`config.mk`:
```
export PLATFORM = asap7
export DESIGN_NAME = down_timer
export DESIGN_NICKNAME = d
export VERILOG_FILES = /design/src/rtl/down_timer.sv
export SDC_FILE = /design/constraint.sdc
export NUM_CORES = 1
export LEC_CHECK = 0
export BUFFER_PORTS_ARGS = -buffer_cell BUFx2_ASAP7_75t_R
export CAP_MARGIN = 5
export CELL_PAD_IN_SITES_DETAIL_PLACEMENT = 1
export CELL_PAD_IN_SITES_GLOBAL_PLACEMENT = 1
export CORE_UTILIZATION = 40
export CORNER = TC
export DETAILED_ROUTE_END_ITERATION = 7
export GPL_TIMING_DRIVEN = 0
export PLACE_DENSITY = 0.8
export SKIP_LAST_GASP = 1
export SLEW_MARGIN = 20
export SYNTH_ARGS = -nofsm -noshare
export SYNTH_HDL_FRONTEND = slang
export SYNTH_SLANG_ARGS = --single-unit
export TNS_END_PERCENT = 50
```
`constraint.sdc`:
```
# times in ps, capacitances in fF
create_clock -name clk -period 340 [get_ports clk]
set_clock_uncertainty 20 [all_clocks]
set_input_delay 34 -clock clk [delete_from_list [all_inputs] [get_ports clk]]
set_output_delay 34 -clock clk [all_outputs]
set_load 1 [all_outputs]
```
`src/rtl/down_timer.sv`:
```
// Loadable down-counter with IDLE/RUN/DONE control and a one-cycle done pulse.
// Define DOWN_TIMER_RELOAD_EN for periodic mode (DONE re-enters RUN from a reload register).
module down_timer #(
    parameter int unsigned WIDTH = 3
) (
    input  logic             clk,
    input  logic             rst,
    input  logic             load,
    input  logic [WIDTH-1:0] load_val,
    input  logic             start,
    input  logic             count,
    output logic [WIDTH-1:0] count_out,
    output logic             busy,
    output logic             done
);

    typedef enum logic [1:0] {
        IDLE,
        RUN,
        DONE
    } state_t;

    localparam logic [WIDTH-1:0] ONE = WIDTH'(1);

    state_t           state_q;
    logic [WIDTH-1:0] count_q;
    logic             busy_q;
    logic             done_q;
`ifdef DOWN_TIMER_RELOAD_EN
    logic [WIDTH-1:0] reload_q;
`endif

    // busy/done are registered alongside the state so they always match it.
    always_ff @(posedge clk or negedge rst) begin
        if (!rst) begin
            state_q  <= IDLE;
            count_q  <= '0;
            busy_q   <= 1'b0;
            done_q   <= 1'b0;
`ifdef DOWN_TIMER_RELOAD_EN
            reload_q <= '0;
`endif
        end else if (load) begin
            state_q  <= IDLE;
            count_q  <= load_val;
            busy_q   <= 1'b0;
            done_q   <= 1'b0;
`ifdef DOWN_TIMER_RELOAD_EN
            reload_q <= load_val;
`endif
        end else begin
            case (state_q)
                IDLE: begin
                    if (start) begin
                        if (count_q != '0) begin
                            state_q <= RUN;
                            busy_q  <= 1'b1;
                        end else begin
                            state_q <= DONE;
                            done_q  <= 1'b1;
                        end
                    end
                end
                RUN: begin
                    if (count && (count_q != '0)) begin
                        count_q <= count_q - ONE;
                        if (count_q == ONE) begin
                            state_q <= DONE;
                            busy_q  <= 1'b0;
                            done_q  <= 1'b1;
                        end
                    end
                end
                DONE: begin
                    done_q <= 1'b0;
`ifdef DOWN_TIMER_RELOAD_EN
                    if (reload_q != '0) begin
                        state_q <= RUN;
                        count_q <= reload_q;
                        busy_q  <= 1'b1;
                    end else begin
                        state_q <= IDLE;
                        count_q <= '0;
                    end
`else
                    state_q <= IDLE;
                    count_q <= '0;
`endif
                end
                default: begin
                    state_q <= IDLE;
                    busy_q  <= 1'b0;
                    done_q  <= 1'b0;
                end
            endcase
        end
    end

    assign count_out = count_q;
    assign busy      = busy_q;
    assign done      = done_q;

endmodule
```
# Word level (Yosys, flattened, before mapping)
# Cells that the tools add are included.
# W data, S select, Z words.
[totals]
register_bits = 7
inputBits = 8
output_inout_bits = 5
[classes]
reduce_logical = 8
add_sub_neg = 1
muxes = 21
n_eq_ne = 9
[op_table]
columns = ["op", "count"]
rows = [
  ["$ne A3 B3 Y1 const B", 5],
  ["$mux W1", 10],
  ["$mux W2", 5],
  ["$mux W3", 2],
  ["$pmux W3 S2", 1],
  ["$reduce_bool A3 Y1", 2],
  ["$reduce_and A5 Y1", 1],
  ["$pmux W2 S2", 1],
  ["$reduce_and A4 Y1", 1],
  ["$eq A3 B1 Y1 const B", 1],
  ["$pmux W1 S3", 1],
  ["$reduce_and A3 Y1", 1],
  ["$sub A3 B1 Y3 const B", 1],
  ["$eq A2 B1 Y1 const B", 1],
  ["$eq A2 B2 Y1 const B", 1],
  ["$logic_not A2 Y1", 1],
  ["$ne A2 B2 Y1 const B", 1],
  ["$pmux W1 S2", 1],
  ["$reduce_and A2 Y1", 1],
  ["$logic_and A1 B1 Y1", 1],
]

# Depth between registers and ports, before layout
# Gate-level depths: netlist of the first run.
[depth]
word_depth = 5
depth_mapped = 5
mapped_depth_nobuf = 4

# Least setup slack after synthesis of the first run
# Ideal clock, no wire load.
[synth_path]
path_kind = "register -> register"
startpoint = "register count_q[1], in the netlist count_out[1]"
endpoint = "register count_q[1], in the netlist count_out[1]"
setup_slack_ps = 92.0
stages_incl_launch_ff = 5
t_required_ps = 301.2
t_arrival_ps = 209.1
n_path_buf = 0
synth_period_minus_slack_ps = 248.0
path_cell_list = "DFFASRHQNx1 -> NAND3x2 -> AND5x2 -> XNOR2x1 -> AO22x2"
[synth_between]
elab_chain_cells = 4
elab_cells_between_ends = 8
cone_classes = "add/sub: 1; eq/ne: 1; mux: 3; reduce/logical: 3"
[synth_rtl]
columns = ["element", "line_no", "rtl"]
rows = [
  ["from (decl)", "26", "logic [WIDTH-1:0] count_q;"],
  ["from (signal assigned)", "45", "count_q <= load_val;"],
  ["from (signal assigned)", "66", "count_q <= count_q - ONE;"],
  ["$sub A3 B1 Y3 / $reduce_bool A3 Y1 (equally long branches)", "66, 65", ""],
  ["$mux W3 / $logic_and A1 B1 Y1 (equally long branches)", "65", "if (count && (count_q != '0)) begin"],
  ["$pmux W3 S2 / $ne A3 B3 Y1 (equally long branches)", "--", ""],
  ["$mux W3 / $reduce_and A2 Y1 (equally long branches)", "--", ""],
]
# Parallel ways exist; a longest one is shown, timed or not. The select of a mux whose other input is x is not followed.
# A chain may end at the register's enable or synchronous reset.

# Final worst setup path of the first run
# Same ends and word-level chain as after synthesis.

==> flow_summary.ini, run 1 <==
[timing]
period_needed_ps = 260
finalWorstSetupSlack_ps = 80.1
tightest_slew_ps = 76.9
drv_slew = 0
max-slew-margin-rel_pct = 76.0
rsz0062_at_grt = false
fin_crit_sh_pct = 76.4
setup-tns-final_ps = 0
max_freq_ghz = 3.85
finalHoldViolations = 0
setup_viol = 0
whs_ps = 3.23

[cells_and_area]
multiInputGateArea_um2 = 3.66
n_antenna_cell = 0
final_util_pct = 57.5
final_area_um2 = 9.56
fillers = 136
layout-drive-gt1-share_pct = 52.7
final-seq-area_um2 = 2.65
stdcell_count = 104
nNetsFinal = 83
area_growth_syn_to_layout_pct = 38.7

[power]
combPwrFrac_pct = 37.5
switching_share_pct = 34.9
p_total_mw = 0.0769
power.internal_mw = 0.0501
p_clk_share_pct = 26.2
p_sw_mw = 0.0269
worst_ir_drop_vdd_mv = 1.64
cellLeakagePower_nw = 5.73
power_density_nw_per_um2 = 8040
p_seq_share_pct = 36.3

[clock_network]
clock_sinks = 7
clock_latency_ps = 36
cts_tree = done
cts_buffers = 3
clockBufferDepth = 2
cts_root_buf = BUFx2
htreeDepth = 1
path_clk_slew_ps = 14

[floorplanning]
fp-row-count = 15
io_pins = 13
fp.dieArea_um2 = 37.8
coreArea_um2 = 16.6
die_w_um = 6.15
start_util_pct = 41.5
die_y_um = 6.15

[detailed_routing]
routed_wl_um = 124
drt-vias-per-instance = 4.59
num_vias = 477
drtIter0Drc = 16
wire_per_inst_um = 1.19
drc = 0
ant_nets = 0
firstDrtPassIters = 2

[placement]
pre_cts_slack_ps = 82.5
portBuffers = 12
gp_congestion = 0.479
dp_cells = 95
dpl_cell_area_um2 = 8.91
dp_hpwl_um = 107

[global_route]
grt_pass1_wl_um = 207
grt_max_degree = 8
grt_overflow = 0
grt_pass1_vias = 520
grt_usage_pct = 4.69

[logic_synthesis]
synth-seq-cells = 7
netlist_area_um2 = 6.90
yosys_warnings = 1
syn_inst = 47
ys_types = 23
avgSynthCellArea_um2 = 0.147
synth-seq-area-share_pct = 38.5

[min_path]
hold_path_class = primary input to async pin

[critical_path]
crit_end = count_out[1]
r2r-end = count_out[1]
worstPathArrival_ps = 260
required_ps = 340
rr_worst_depth = 4
cp-start-kind = flip-flop
worst_setup_path_end_kind = flip-flop
reg2reg_slack_ps = 80
cp_max_fo = 5
crit_type = flip-flop to flip-flop
reg2reg_from = count_out[1]
startpoint = count_out[1]

[outcome]
status = complete, no violations

[job]
max-cap-violations = 0
[worst min-delay path by stage]
stage | start | endpoint | slack, ps | depth (start not counted)
after floorplan | rst | busy | -7 | 0
after global placement | rst | count_out[2] | 12 | 1
after detailed placement | rst | count_out[0] | 12 | 1
after CTS | load_val[0] | count_out[0] | 0.5 | 2
after global routing | rst | state_q[1] | 2 | 3
final | rst | state_q[1] | 3 | 3
[flip-flops by register name (all words and copies together) (netlist names)]
name and flops:
count_out 3, state_q 2, busy 1, done 1
[cell usage after synthesis (all sizes together)]
| cell | n | area, µm² |
|---|---|---|
| INV | 10 | 0.452 |
| DFFASRHQN | 7 | 2.65 |
| NAND2 | 5 | 0.437 |
| AND2 | 4 | 0.350 |
| OA211 | 3 | 0.350 |
| AND4 | 2 | 0.219 |
| AO21 | 2 | 0.190 |
| AOI21 | 2 | 0.233 |
| AND3 | 1 | 0.0875 |
| AND5 | 1 | 0.292 |
| AO211 | 1 | 0.233 |
| AO22 | 1 | 0.146 |
| AO31 | 1 | 0.233 |
| AO32 | 1 | 0.117 |
| BUF | 1 | 0.0875 |
| NAND3 | 1 | 0.292 |
| OA31 | 1 | 0.219 |
| OR2 | 1 | 0.0875 |
| TIEHI | 1 | 0.0437 |
| XNOR2 | 1 | 0.175 |
[placed cells by master, fill, tap and decap left out, drive strengths merged, types with 2 or more instances in the layout]
cell | netlist | routed
AND4 | 2 | 2
TIEHI | 1 | 7
DFFASRHQN | 7 | 7
AND2 | 4 | 4
BUF | 1 | 22
AOI21 | 2 | 2
AO21 | 2 | 2
OA211 | 3 | 3
NAND2 | 5 | 5
INV | 10 | 10
[layer usage]
metal / vias to the layer above / global-route usage [%] / wire length, µm / share of wire [%]
M1: 202 / - / - / -
M2: 247 / 9.28 / 47 / 38
M3: 19 / 8.65 / 59 / 48
M4: 9 / 1.54 / 7 / 5.6
M5: 0 / 3.88 / 9 / 7.3
M6: 0 / 0 / 0 / 0
M7: - / 0 / 0 / 0
[critical path, cell delays in order, from the launching register on]
cell	delay, ps
DFFASRHQNx1	88
NAND3x2	36
AND5x2	49
XNOR2x1	24
AO22x2	26
[layout make-up]
type | instances | share of cell area, %
Buffer | 1 | 0.915
Clock buffer | 4 | 3.05
Inverter | 10 | 4.73
Multi-Input combinational cell | 28 | 38.3
Sequential cell | 7 | 27.7
Tap cell | 30 | 9.15
Tie cell | 7 | 3.20
Timing Repair Buffer | 17 | 13.0
[cell families (layout without fill, tap and decap cells)]
| group | count (synthesis) | in the layout | synth area share, % |
|---|---|---|---|
| and+or+nand+nor | 15 | 15 | 25.6 |
| AOI/OAI and AO/OA | 12 | 12 | 24.9 |
| buffers and inverters | 11 | 32 | 7.82 |
| DFF | 7 | 7 | 38.5 |
| other | 1 | 7 | 0.634 |
| xor gates and xnor gates | 1 | 1 | 2.54 |
[what timing repair did]
action | in CTS | in global routing
endpoints found under the setup margin | 0 | 0
hold buffers | 4 | 1
gates resized for setup | 0 | 0
hold endpoints to repair | 9 | 1
setup buffers | 0 | 0
[power groups by stage]
stage	logic (mW)	registers, mW	clock network (mW)
floorplan	0.0215	0.0276	0
global placement	0.0278	0.0282	0
detailed placement	0.0283	0.0282	0
CTS	0.0291	0.0279	0.0205
global route	0.0306	0.0281	0.0217
finish	0.0289	0.0279	0.0202
Note: power is estimated with default switching activity, not from simulation.
==> inputs of run 2 (changes only) <==
Settings changed: CORE_ASPECT_RATIO set to 1.1, CORE_UTILIZATION 40 to 36, PLACE_DENSITY 0.8 to 0.76.
Clock period 340 ps to 210 ps, I/O delays scaled along.
==> flow_summary.ini, run 2 (same netlist as run 1, synthesis figures left out) <==
[timing]
setup_viol = 10
finalHoldViolations = 0
setup-tns-final_ps = -128
max_freq_ghz = 4.32
max-slew-margin-rel_pct = 85.5
tightest_slew_ps = 46.5
period_needed_ps = 231
drv_slew = 0
fin_crit_sh_pct = 110
whs_ps = 2.33
rsz0062_at_grt = true
finalWorstSetupSlack_ps = -21.4

[floorplanning]
fp.dieArea_um2 = 40.7
coreArea_um2 = 17.7
io_pins = 13
start_util_pct = 38.9
die_y_um = 6.59
fp-row-count = 16
die_w_um = 6.17

[critical_path]
max_stage_delay_ps = 71
cp_cell_sequence = BUFx3, AND2x4, AO31x2, AO21x1, OA211x2
reg2reg_slack_ps = -21
r2r-end = done
worst_setup_path_end_kind = flip-flop
rr_worst_depth = 5
cp_top_family = compound AO/OA/AOI/OAI gates
cp-start-kind = flip-flop
cp_max_fo = 3
cpMaxStageDelayCell = DFFASRHQNx1
crit_type = flip-flop to flip-flop
required_ps = 209
reg2reg_from = count_out[1]
cp_num_buf_inv = 1
worstPathArrival_ps = 230

[clock_network]
htreeDepth = 1
cts_tree = done
clock_latency_ps = 37
clockBufferDepth = 2
clock_sinks = 7
cts_root_buf = BUFx2
path_clk_slew_ps = 14
cts_buffers = 3

[global_route]
grt_usage_pct = 5.25
grt_pass1_wl_um = 249
grt_overflow = 0
grt_pass1_vias = 595
grt_max_degree = 8

[placement]
dpl_cell_area_um2 = 8.97
portBuffers = 12
gp_congestion = 0.482
dp_hpwl_um = 107

[power]
p_clk_share_pct = 23.8
cellLeakagePower_nw = 7.02
p_sw_mw = 0.0465
worst_ir_drop_vdd_mv = 2.82
power.internal_mw = 0.0897
switching_share_pct = 34.2
p_total_mw = 0.136
p_seq_share_pct = 30.7
power_density_nw_per_um2 = 12900
combPwrFrac_pct = 45.5

[job]
max-cap-violations = 0

[cells_and_area]
n_antenna_cell = 0
final_util_pct = 59.8
multiInputGateArea_um2 = 3.72
area_growth_syn_to_layout_pct = 53.7
final_area_um2 = 10.6
layout-drive-gt1-share_pct = 58.8
final-seq-area_um2 = 2.65
fillers = 141
nNetsFinal = 94
largest_register_ffs = 3
layout_common_cells = 24 x BUFx2, 9 x INVx1, 9 x BUFx3
final_common_cell = BUFx2

[min_path]
holdCritStartpoint = load_val[2]
min_to = count_out[2]
hold_path_class = primary input to flip-flop
whs_path_depth = 3

[outcome]
violations = negative setup slack
status = finished with violations

[detailed_routing]
route.m3.wl_um = 71
drc = 0
num_vias = 573
wire_per_inst_um = 1.29
m4_length_um = 11
ant_nets = 0
routed.top_layer = M5
drtIter0Drc = 4
routed_wl_um = 151
drt-vias-per-instance = 4.90
firstDrtPassIters = 2
wl_m2_um = 54
==> run 2: layout make-up <==
type | count | area share [%]
plain buffers | 1 | 0.825
clock buffers | 4 | 2.75
inverters | 10 | 4.26
multi-input cells | 28 | 35.1
flip-flops and latches | 7 | 25.0
well taps | 32 | 8.80
tie cells | 7 | 2.89
repair buffers | 28 | 20.4
==> run 2: power by group through the flow <==
stage	clock network (mW)	logic, mW	registers, mW
finish	0.0325	0.0620	0.0418
CTS	0.0326	0.0616	0.0418
global placement	0	0.0451	0.0457
global route	0.0348	0.0650	0.0421
detailed placement	0	0.0456	0.0459
floorplan	0	0.0348	0.0446
==> run 2: worst register-to-register path, stage by stage (launching register included) <==
cell and delay [ps]:
DFFASRHQNx1 71, BUFx3 29, AND2x4 19, AO31x2 26
AO21x1 22, OA211x2 26
==> run 2: worst max path at each step <==
stage | from | end | slack (ps) | cells past startpoint
floorplan | count_out[1] | count_out[1] | -38 | 4
global placement | count_out[1] | count_out[1] | -49 | 4
detailed placement | count_out[1] | count_out[1] | -49 | 4
CTS | count_out[1] | done | -21 | 5
global route | count_out[1] | state_q[1] | -28 | 5
finish | count_out[1] | done | -21 | 5
==> run 2: what timing repair did <==
| action | CTS | global route |
|---|---|---|
| setup buffers | 8 | 0 |
| hold buffers | 7 | 1 |
| hold endpoints to repair | 10 | 1 |
| setup endpoints to repair | 7 | 10 |
| resized for setup | 1 | 0 |
| pin swaps | 4 | 4 |
==> run 2: through the flow <==
step                      instances  worst slack, ps
final                           117            -21.4
after global routing            117            -27.9
after CTS                       116            -21.1
after detailed placement         97            -49.3
after global placement           97            -48.9
after floorplan                  53            -38.0
==> run 2: metal layers <==
metal	vias up	track usage, %
M1	224	-
M2	306	10.9
M3	33	9.55
M4	10	1.21
M5	0	4.32
M6	0	0
M7	-	0
